$ cat src/rtl/adder_tree_pipe.sv
// Pipelined signed adder tree with valid/ready flow control and first/last group accumulation.
// Optional: define ADDER_TREE_PIPE_SAT_EN to clamp the accumulator instead of wrapping.
module adder_tree_pipe #(
    parameter int unsigned NINPUTS = 27,
    parameter int unsigned IWIDTH  = 8,
    parameter int unsigned OWIDTH  = 18,
    parameter int unsigned CNTW    = 8
) (
    input  logic                     clk,
    input  logic                     rst,
    input  logic                     in_valid,
    output logic                     in_ready,
    input  logic                     in_first,
    input  logic                     in_last,
    input  logic signed [IWIDTH-1:0] d [NINPUTS],
    output logic                     out_valid,
    input  logic                     out_ready,
    output logic signed [OWIDTH-1:0] q,
    output logic [CNTW-1:0]          out_count,
    output logic                     out_err
);

    localparam int unsigned L  = $clog2(NINPUTS);
    localparam int unsigned TW = IWIDTH + L;

    // Single global advance: the whole pipe stalls only when a result is waiting.
    logic adv;
    assign adv      = !out_valid || out_ready;
    assign in_ready = adv;

    for (genvar l = 1; l <= int'(L); l++) begin : g_lvl
        localparam int unsigned NI = (NINPUTS + (1 << (l - 1)) - 1) >> (l - 1);
        localparam int unsigned NO = (NINPUTS + (1 << l) - 1) >> l;
        localparam int unsigned WO = IWIDTH + l;

        logic signed [WO-2:0] src [NI];
        logic signed [WO-1:0] nxt [NO];
        logic signed [WO-1:0] sum [NO];
        logic                 vld_in, fst_in, lst_in;
        logic                 vld, fst, lst;

        if (l == 1) begin : g_head
            assign vld_in = in_valid;
            assign fst_in = in_first;
            assign lst_in = in_last;
            for (genvar i = 0; i < int'(NI); i++) begin : g_src
                assign src[i] = d[i];
            end
        end else begin : g_body
            assign vld_in = g_lvl[l-1].vld;
            assign fst_in = g_lvl[l-1].fst;
            assign lst_in = g_lvl[l-1].lst;
            for (genvar i = 0; i < int'(NI); i++) begin : g_src
                assign src[i] = g_lvl[l-1].sum[i];
            end
        end

        // Pairwise add; an unpaired operand passes through sign-extended.
        for (genvar j = 0; j < int'(NO); j++) begin : g_pair
            if (2 * j + 1 < int'(NI)) begin : g_add
                assign nxt[j] = WO'(src[2*j]) + WO'(src[2*j+1]);
            end else begin : g_pass
                assign nxt[j] = WO'(src[2*j]);
            end
        end

        always_ff @(posedge clk) begin
            if (adv) begin
                sum <= nxt;
                fst <= fst_in;
                lst <= lst_in;
            end
        end

        always_ff @(posedge clk) begin
            if (rst) begin
                vld <= 1'b0;
            end else if (adv) begin
                vld <= vld_in;
            end
        end
    end

    typedef enum logic {IDLE, ACC} state_t;

    state_t                     state;
    logic signed [OWIDTH-1:0]   acc;
    logic [CNTW-1:0]            cnt;

    logic                       tv, tf, tl;
    logic signed [TW-1:0]       tsum;
    logic                       start, ferr;
    logic signed [OWIDTH-1:0]   base, addend, acc_nxt;
    logic [CNTW-1:0]            cnt_nxt;

    assign tv     = g_lvl[L].vld;
    assign tf     = g_lvl[L].fst;
    assign tl     = g_lvl[L].lst;
    assign tsum   = g_lvl[L].sum[0];

    // A beat opens a fresh group when idle or when it carries first.
    assign start  = (state == IDLE) || tf;
    assign ferr   = (state == IDLE) != tf;
    assign base   = start ? '0 : acc;
    assign addend = OWIDTH'(tsum);
    assign cnt_nxt = start ? CNTW'(1) : ((&cnt) ? cnt : cnt + CNTW'(1));

`ifdef ADDER_TREE_PIPE_SAT_EN
    localparam int unsigned XW = OWIDTH + 1;
    logic signed [XW-1:0] wide;
    always_comb begin
        wide    = XW'(base) + XW'(addend);
        acc_nxt = wide[OWIDTH-1:0];
        if (wide[XW-1] != wide[XW-2]) begin
            acc_nxt = wide[XW-1] ? {1'b1, {(OWIDTH-1){1'b0}}} : {1'b0, {(OWIDTH-1){1'b1}}};
        end
    end
`else
    assign acc_nxt = base + addend;
`endif

    always_ff @(posedge clk) begin
        if (rst) begin
            state     <= IDLE;
            acc       <= '0;
            cnt       <= '0;
            out_valid <= 1'b0;
            q         <= '0;
            out_count <= '0;
            out_err   <= 1'b0;
        end else if (adv) begin
            out_valid <= 1'b0;
            if (tv) begin
                if (ferr) begin
                    out_err <= 1'b1;
                end
                acc <= acc_nxt;
                cnt <= cnt_nxt;
                if (tl) begin
                    out_valid <= 1'b1;
                    q         <= acc_nxt;
                    out_count <= cnt_nxt;
                    state     <= IDLE;
                end else begin
                    state     <= ACC;
                end
            end
        end
    end

endmodule

$ cat config.mk
export PLATFORM = ihp-sg13g2
export DESIGN_NAME = adder_tree_pipe
export DESIGN_NICKNAME = d
export VERILOG_FILES = /design/src/rtl/adder_tree_pipe.sv
export SDC_FILE = /design/constraint.sdc
export NUM_CORES = 1
export LEC_CHECK = 0
export ABC_AREA = 1
export BUFFER_PORTS_ARGS = -buffer_cell sg13g2_buf_2
export CAP_MARGIN = 20
export CORE_ASPECT_RATIO = 2
export CORE_MARGIN = 18
export CORE_UTILIZATION = 55
export DETAILED_ROUTE_END_ITERATION = 12
export PLACE_DENSITY = 0.84
export SETUP_SLACK_MARGIN = 0.4
export SYNTH_ARGS = -nofsm -noshare
export SYNTH_HDL_FRONTEND = slang
export SYNTH_SLANG_ARGS = --single-unit
$ cat constraint.sdc
create_clock -name clk -period 2.5 [get_ports clk]
set_clock_uncertainty 0.2 [all_clocks]
set_input_delay 0.5 -clock clk [delete_from_list [all_inputs] [get_ports clk]]
set_output_delay 0.5 -clock clk [all_outputs]
set_load 0.03 [all_outputs]
# Word-level counts from Yosys, hierarchy flattened
# Index checks and enable logic that the tools add are counted.
[word_totals]
elab_cells = 93
in_bits = 222
reg_bits = 345
output_inout_bits = 29
[op_classes]
bitwise = 1
eq_ne = 1
reduce_logical = 7
n_addsub = 28
muxes = 6
[ops]
columns = ["op", "n"]
rows = [
  ["adder 8 x 8 -> 9 bit", 13],
  ["adder 9 x 9 -> 10 bit", 6],
  ["adder 10 x 10 -> 11 bit", 3],
  ["adder 18 x 13 -> 18 bit", 1],
  ["2-to-1 mux 18 bit", 1],
  ["2-to-1 mux 8 bit", 2],
  ["adder 12 x 12 -> 13 bit", 1],
  ["adder 11 x 10 -> 12 bit", 1],
  ["adder 11 x 11 -> 12 bit", 1],
  ["adder 9 x 8 -> 10 bit", 1],
  ["adder 8 x 1 -> 8 bit (second input constant)", 1],
  ["AND reduction 8 bit", 1],
  ["AND reduction 3 bit", 2],
  ["2-to-1 mux 1 bit", 3],
  ["logical OR 1 bit", 2],
  ["AND reduction 2 bit", 1],
  ["zero test 1 bit", 1],
  ["inequality test 1 bit", 1],
  ["NOT 1 bit", 1],
]

# Depth between registers and ports, before layout
# Gate-level depths: netlist (run 1).
[logic_depth]
word_depth = 4
depth_mapped = 25
depth_no_buf = 24

# Worst setup path after synthesis (run 1)
# Ideal clock, no wire load.
[synth_timing]
path_type = "register to register"
from = "reg g_lvl[5].fst"
to = "reg q[16]"
path_slack_ns = 0.466
required_time_ns = 2.174
setup_ns = 0.126
n_path_buf = 1
period_less_slack_ns = 2.034
t_arrival_ns = 1.709
path_stages_with_launch = 25
cell_sequence = "dfrbpq_1 inv_4 nand2_2 buf_8 inv_8 nand2_2 xnor2_1 o21ai_1 nand2_2 nand3_1 nand3_1 nand2_2 nand3_1 nand2_2 nand2_2 nand2_2 nand3_1 nand2_2 nand3_1 nand2_2 nand3_1 nand2_1 nand2_1 nand2_2 a21oi_2"
[synth_via]
elab_chain_cells = 3
[synth_lines]
columns = ["item", "line", "rtl"]
rows = [
  ["start, declared", "40", "logic vld, fst, lst;"],
  ["start signal, assigned", "70", "fst <= fst_in;"],
  ["logical OR 1 bit", "102", "assign start = (state == IDLE) || tf;"],
  ["2-to-1 mux 18 bit", "104", "assign base = start ? '0 : acc;"],
  ["adder 18 x 13 -> 18 bit", "119", "assign acc_nxt = base + addend;"],
  ["end signal, assigned", "141", "q <= acc_nxt;"],
  ["end, declared", "18", "output logic signed [OWIDTH-1:0] q,"],
]
# No other way between the ends.
# A chain may end at the register's enable or synchronous reset.

# Worst setup path after layout (run 1)
[layout_timing]
from = "reg g_lvl[3].sum[34] in the netlist's numbering"
to = "reg g_lvl[4].sum[13] in the netlist's numbering"
[layout_via]
elab_chain_cells = 1
[layout_lines]
columns = ["item", "line", "rtl"]
rows = [
  ["start, declared", "38", "logic signed [WO-1:0] sum [NO];"],
  ["start signal, assigned", "69", "sum <= nxt;"],
  ["adder 11 x 11 -> 12 bit", "61", "assign nxt[j] = WO'(src[2*j]) + WO'(src[2*j+1]);"],
  ["end signal, assigned", "69", ""],
  ["end, declared", "38", ""],
]
# No other way between the ends.

==> impl_metrics.ini, run 1 <==
[sta]
worstMarginPinSlew_ns = 0.277
rsz0062_at_grt = yes
drv_fanout = 0
fmax_mhz = 415
maxSlewViolCount = 0
post-route-period-util_pct = 96.5
hold_viol = 0
period_needed_ns = 2.41
slew_headroom_pct = 88.9
setup_viol = 0

[cts]
path_clk_slew_ns = 0.03
cts_buffer_depth = 3
root_buffer = buf_16
htree_levels = 3
cts.sinks = 345
clk_latency_ns = 0.28
cts_hold_buf = 0
cts_tree = built
cts_made_buffers = 53

[die]
start_util_pct = 55.4
nWellTaps = 0
die_h_um = 397
io_pins = 251
die_x_um = 216
dieArea_um2 = 85900
coreArea_um2 = 64600
rows = 95

[finish]
diodes = 0
fin_nets = 3404
area_delta_synth_final_pct = 24.5
layout_common_cells = tiehi, dfrbpq_1, nand2_1, a21oi_1, nor2_1
final_area_um2 = 44600
drive_above_1_share_pct = 13.7
layout_commonest_cell = tiehi

[yosys]
ys_warn_count = 1
avgSynthCellArea_um2 = 15.0
synthFlopType = dfrbpq_1
syn_area_um2 = 35800
synth_cell_types = 27
ys_ff_latch = 345
yosysSeqAreaShare_pct = 47.2
syn_inst = 2395

[grt]
grt_max_degree = 9
grt_overflow = 0
grt_pass1_vias = 16800
grt_pass1_wl_um = 103000
grt_antenna_before_repair = 0
grtUsageTotal_pct = 9.86

[drt]
dr.first_iter.drc_count = 967
num_vias = 17200
metal2_length_um = 39900
routed_wl_um = 66900
drc = 0
wl_metal4_um = 3850
postRouteAntennaNets = 0
firstDrtPassIters = 5
wire_per_inst_um = 21.0
vias_per_cell = 5.40
wl_metal3_um = 23100

[worst_setup_path]
critical_path_class = reg2reg
r2r_slack_ns = 0.09
arrival_ns = 2.36
critPathLaunchType = flip-flop
crit_required_ns = 2.45
end_kind = flip-flop
critPathMaxFanout = 3

[placed_design]
port_buffers = 250
dp_hpwl_um = 51800
gp_congestion = 0.549
post_dp_cell_area_um2 = 40900

[power]
powerDensity_nw_per_um2 = 475
finalPower_uw = 21200
leakage_uw = 1.56
ir_drop_mv = 9.83

[flow_run]
cap_violations = 0

[run_status]
status = finished clean

[min_path]
hold_path_class = reg2reg
cell type report:
| type | count | area (um2) |
|---|---|---|
| inverter | 221 | 1230 |
| sequential | 345 | 16900 |
| clock inverter | 1 | 5.44 |
| tie | 345 | 2500 |
| clock buffer | 58 | 2630 |
| timing repair buffer | 474 | 3960 |
| fill | 2985 | 20000 |
| multi-input combinational | 1742 | 17400 |
power by group:
part           internal (uW)  switching [uW]  total, uW
clock network           3370            1640       5010
logic                   2730            3000       5730
registers               9640             804      10400
cell families after synthesis:
logic type	count (synthesis)	synth area share, %
xor+xnor	374	15.2
buf+inv	307	5.20
compound gates	565	15.0
mux	9	0.456
simple gates	794	17.0
flops	345	47.2
other cells	1	0.0203
synthesized netlist by cell type (5+ instances only):
cell | number | area, um2
nand2b_1 | 17 | 154
nand2_1 | 332 | 2410
nor2_1 | 307 | 2230
or2_1 | 10 | 90.7
nand2_2 | 13 | 142
dfrbpq_1 | 345 | 16900
a22oi_1 | 63 | 683
nand3_1 | 19 | 172
and2_1 | 33 | 299
mux2_1 | 9 | 163
a21oi_2 | 5 | 72.6
a21o_1 | 34 | 432
nor2b_1 | 52 | 472
xnor2_1 | 176 | 2550
xor2_1 | 198 | 2870
inv_1 | 219 | 1190
nor3_1 | 8 | 72.6
o21ai_1 | 128 | 1160
a21oi_1 | 335 | 3040
buf_1 | 85 | 617
worst max-delay path: stages, from the launching register on:
cell	delay [ns]
dfrbpq_2	0.20
xor2_1	0.13
buf_1	0.11
buf_1	0.08
buf_2	0.07
buf_1	0.06
buf_1	0.06
buf_2	0.07
buf_2	0.07
buf_2	0.07
buf_1	0.07
buf_1	0.07
buf_1	0.06
buf_1	0.06
buf_1	0.07
buf_1	0.07
buf_1	0.07
buf_1	0.07
buf_1	0.07
buf_2	0.07
buf_1	0.06
buf_1	0.07
buf_2	0.08
buf_2	0.08
xor2_1	0.10
a21oi_1	0.07
layer usage:
layer | global-route usage (%) | up-vias | part of all wire (%)
Metal4 | 0.628 | 5 | 5.8
Metal5 | 0 | - | 0.030
Metal2 | 28.4 | 7438 | 60
Metal3 | 12.3 | 541 | 35
Metal1 | - | 9207 | -
final timing paths:
check / startpoint / to / depth (start not counted)
worst max-delay path: g_lvl[3].sum[34] / g_lvl[4].sum[13] / 25
worst min-delay path: out_count[0] / out_count[0] / 2
worst min register to register: out_count[0] / out_count[0] / 2
worst max register to register: g_lvl[3].sum[34] / g_lvl[4].sum[13] / 25
what timing repair did:
| item | in CTS | in global routing |
|---|---|---|
| pin swaps | 14 | 50 |
| setup buffers | 60 | 43 |
| endpoints found under the setup margin | 17 | 58 |
| resized for setup | 9 | 92 |
| gates cloned | 0 | 0 |
flip-flops by register name, indices dropped and copies added (netlist names):
| register | count |
|---|---|
| acc | 18 |
| out_valid | 1 |
| g_lvl.vld | 5 |
| out_count | 8 |
| state | 1 |
| g_lvl.lst | 5 |
| cnt | 8 |
| q | 18 |
| g_lvl.fst | 5 |
| out_err | 1 |
| g_lvl.sum | 275 |
per-stage QoR:
stage / worst slack [ns] / instances / hold slack, ns / util [%] / TNS (ns)
floorplan: 0.466 / 2739 / 0.0675 / - / 0
global placement: 0.298 / 3024 / 0.0778 / 63.2 / 0
detailed placement: 0.209 / 3024 / 0.0803 / 63.2 / 0
CTS: 0.260 / 3143 / 0.0906 / 68.0 / 0
global route: -0.0642 / 3186 / 0.105 / 69.0 / -0.222
finish: 0.0875 / 3186 / 0.0907 / 69.0 / 0
No activity file was read; power rests on OpenSTA's default activity.
==> run 2: changes to the inputs <==
Settings changed: REMOVE_ABC_BUFFERS set to 1.
==> impl_metrics.ini, run 2 (same netlist as run 1, synthesis figures left out) <==
[die]
rows = 95
start_util_pct = 55.4
dieArea_um2 = 85900
die_h_um = 397
nWellTaps = 0
coreArea_um2 = 64600
io_pins = 251
die_x_um = 216

[worst_setup_path]
arrival_ns = 2.44
critical_path_class = reg2reg
r2r-start = g_lvl[5].fst
crit_required_ns = 2.44
end_kind = flip-flop
startpoint = g_lvl[5].fst
critPathLaunchType = flip-flop
critPathMaxFanout = 2

[drt]
firstDrtPassIters = 4
wl_metal3_um = 26500
drc = 0
routed_wl_um = 73900
vias_per_cell = 5.53
wl_metal4_um = 3870
metal2_length_um = 43500
wire_per_inst_um = 22.1
dr.first_iter.drc_count = 1184
postRouteAntennaNets = 0
num_vias = 18500

[cts]
cts_made_buffers = 53
cts.sinks = 345
htree_levels = 3
cts_tree = built
clk_latency_ns = 0.28
cts_buffer_depth = 3
cts_hold_buf = 0
path_clk_slew_ns = 0.02
root_buffer = buf_16

[sta]
maxSlewViolCount = 0
slew_headroom_pct = 89.8
setup_viol = 1
final.setup.tns_ns = -0.000891
period_needed_ns = 2.50
fin_hold_ws_ns = 0.0902
layout_setup_ws_ns = -0.000891
hold_viol = 0
rsz0062_at_grt = yes
worstMarginPinSlew_ns = 0.255
post-route-period-util_pct = 100
fmax_mhz = 400
drv_fanout = 0

[grt]
grtUsageTotal_pct = 10.8
grt_pass1_vias = 17400
grt_antenna_before_repair = 0
grt_max_degree = 9
grt_pass1_wl_um = 113000
grt_overflow = 0

[power]
powerDensity_nw_per_um2 = 475
leakage_uw = 1.50
ir_drop_mv = 12.2
finalPower_uw = 21900

[finish]
fin_nets = 3558
area_delta_synth_final_pct = 28.7
largestRegisters = g_lvl.sum x275, acc x18, q x18
layout_common_cells = tiehi, dfrbpq_1, buf_1, buf_2, nand2_1
final_area_um2 = 46100
n_fill_cell = 2832
regMostFlops = g_lvl.sum
largest_reg_flops = 275
diodes = 0
drive_above_1_share_pct = 15.9
layout_commonest_cell = tiehi

[min_path]
worstHoldStart = g_lvl[1].vld
hold_path_class = reg2reg

[flow_run]
cap_violations = 0

[placed_design]
dp_hpwl_um = 53500
post_dp_cell_area_um2 = 40900
pre_cts_slack_ns = 0.125
gp_congestion = 0.563
port_buffers = 250

[run_status]
status = finished, violations left
violations = setup timing
run 2: cell count changes in the layout (fill, tap and decap cells not counted), sizes merged:
cell	previous run	this run
buf	532	686
run 2: layout make-up:
type                       instances  area [um2]  area share (%)
clock buffer                      58        2630            5.71
clock inverter                     1        5.44          0.0118
inverter                         221        1230            2.67
multi-input combinational       1742       17500            38.0
sequential                       345       16900            36.7
tie                              345        2500            5.43
timing repair buffer             628        5270            11.4
run 2: critical path, cell delays in order (launching register included):
cell and delay [ns]:
dfrbpq_2 0.19, inv_4 0.03, buf_2 0.07, nand3_1 0.13, nor2_2 0.11, a21oi_2 0.05
o21ai_1 0.16, nand2_2 0.10, nand3_1 0.07, buf_1 0.09, buf_1 0.06, buf_2 0.07
buf_2 0.07, buf_2 0.07, buf_2 0.06, buf_2 0.06, buf_1 0.06, buf_1 0.06
buf_1 0.07, buf_1 0.07, buf_1 0.07, buf_2 0.07, buf_2 0.07, nand2_2 0.04
xnor2_1 0.15, a21oi_2 0.10
run 2: stage by stage:
stage | util [%] | cells
6_report | 71.3 | 3340
3_3_place_gp | 63.3 | 3034
3_5_place_dp | 63.3 | 3034
4_1_cts | 69.5 | 3258
5_1_grt | 71.3 | 3340
2_1_floorplan | - | 2653
run 2: where the power goes:
group          internal, uW  switching (uW)
logic                  3140            3280
registers              9650             777
clock network          3370            1690
run 2: worst paths after layout:
kind | endpoint | slack [ns] | depth (start not counted)
max | acc[5] | -0.0009 | 25
min | g_lvl[1].vld | 0.09 | 2
max reg2reg | acc[5] | -0.0009 | 25
min reg2reg | g_lvl[1].vld | 0.09 | 2
run 2: metal layers:
layer | vias to the layer above | track usage [%] | share of wire (%)
Metal1 | 9520 | - | -
Metal2 | 8355 | 31.0 | 59
Metal3 | 598 | 13.8 | 36
Metal4 | 0 | 0.385 | 5.2
Metal5 | - | 0 | 0
run 2: repair_timing:
item	CTS	global route
setup buffers	165	82
gates resized for setup	30	163
pin swaps	28	83
endpoints found under the setup margin	29	84
==> run 3: changes to the inputs <==
Settings changed: CTS_CLUSTER_SIZE set to 4.
Clock period 2.5 ns to 3.2 ns, I/O delays scaled along.
==> impl_metrics.ini, run 3 (same netlist as run 1, synthesis figures left out) <==
[run_status]
status = finished, violations left
violations = fanout limit

[grt]
grt_antenna_before_repair = 0
grt_overflow = 0
grt_max_degree = 17
grt_pass1_wl_um = 108000
grt_pass1_vias = 16800
grtUsageTotal_pct = 10.5

[sta]
fmax_mhz = 409
period_needed_ns = 2.45
hold_viol = 0
drv_fanout = 1
maxSlewViolCount = 0
setup_viol = 0
slew_headroom_pct = 82.9
layout_setup_ws_ns = 0.752
worstMarginPinSlew_ns = 0.428
post-route-period-util_pct = 76.5
rsz0062_at_grt = no

[worst_setup_path]
arrival_ns = 1.61
critPathTopFamily = buffers and inverters
critPathLaunchType = input pin
r2r-start = state
critPathMaxFanout = 8
startpoint = out_ready
slowest_stage = inv_1
path_buf_inv = 3
max_stage_delay_ns = 0.37
end_kind = output port
critical_path_class = in2out
crit_top_cell = buf_2
crit_chain = buf_2, nor2b_1, inv_1, buf_2
crit_required_ns = 2.36

[drt]
routed_wl_um = 68100
metal2_length_um = 39900
firstDrtPassIters = 5
wl_metal4_um = 3410
vias_per_cell = 5.47
postRouteAntennaNets = 0
wl_metal3_um = 24700
num_vias = 17100
wire_per_inst_um = 21.7
dr.first_iter.drc_count = 962
drc = 0

[die]
die_h_um = 397
dieArea_um2 = 85900
die_x_um = 216
coreArea_um2 = 64600
start_util_pct = 55.4
rows = 95
nWellTaps = 0
io_pins = 251

[cts]
path_clk_slew_ns = 0.02
cts_made_buffers = 104
clk_latency_ns = 0.33
root_buffer = buf_16
htree_levels = 4
cts_buffer_depth = 3
cts_setup_buffers = 0
cts_tree = built
ctsResizeCount = 0
cts.sinks = 345
cts_hold_buf = 0

[finish]
largest_reg_flops = 275
fin_nets = 3347
seqCellArea_um2 = 16900
layout_common_cells = dfrbpq_1, tiehi, a21oi_1, nand2_1, nor2_1
regMostFlops = g_lvl.sum
multi_input_area_um2 = 17100
diodes = 0
n_fill_cell = 2832
final_cells = 3134
drive_above_1_share_pct = 12.5
area_delta_synth_final_pct = 28.2
largestRegisters = g_lvl.sum x275, acc x18, q x18

[min_path]
hold_path_class = reg2reg
worstHoldStart = out_count[6]

[placed_design]
pre_cts_slack_ns = 0.595
placed_cells = 3019
dp_hpwl_um = 53200
gp_congestion = 0.564
port_buffers = 250

[power]
leakage_uw = 1.54
ir_drop_mv = 6.99
powerDensity_nw_per_um2 = 414

[flow_run]
cap_violations = 0
run 3: changes by cell type in the layout (fill, tap and decap cells not counted), sizes merged:
cell / before / now
buf: 686 / 479
inv: 222 / 223
run 3: worst reg2reg max path: stages (launching register included):
cell	delay, ns
dfrbpq_1	0.20
nand2_2	0.16
nor3_2	0.17
a21oi_2	0.11
o21ai_1	0.18
nand2_2	0.08
nand3_1	0.07
nand3_1	0.13
nand2_2	0.06
nand3_1	0.10
nand2_2	0.07
nand2_2	0.06
nand2_2	0.05
nand3_1	0.08
nand2_2	0.06
nand3_1	0.10
nand2_2	0.06
nand3_1	0.11
nand2_1	0.06
nand2_1	0.07
nand2_2	0.06
a21oi_2	0.05
run 3: final timing paths:
path / end / slack [ns] / cells after the start
worst max-delay path: in_ready / 0.75 / 4
worst min register to register: out_count[6] / 0.09 / 2
worst max register to register: acc[17] / 0.79 / 21
worst min-delay path: out_count[6] / 0.09 / 2
run 3: power by group:
part / switching (uW) / total (uW) / internal, uW
registers: 592 / 8120 / 7530
logic: 2130 / 4000 / 1870
clock network: 1780 / 6880 / 5100
total: 4510 / 19000 / 14500
run 3: cell type report:
type	count	area share [%]
clock buffer	113	11.2
inverter	221	2.66
sequential	345	36.8
multi-input combinational	1742	37.1
tie	345	5.45
timing repair buffer	366	6.79
clock inverter	2	0.0276
run 3: stage by stage:
stage	hold WS, ns	total power (uW)	instance area [um2]	setup TNS [ns]	util [%]
after floorplan	0.0676	11100	37700	-2011.64	-
after global placement	0.0788	11800	40800	0	63.1
after detailed placement	0.0817	12100	40800	0	63.1
after CTS	0.0892	19000	45900	0	71.1
after global routing	0.107	19800	45900	0	71.1
final	0.0858	19000	45900	0	71.1
run 3: layer usage:
layer	track usage, %	vias up	part of all wire (%)
Metal5	0	-	0.097
Metal4	0.289	6	5.0
Metal3	13.5	504	36
Metal2	30.0	7514	59
Metal1	-	9123	-
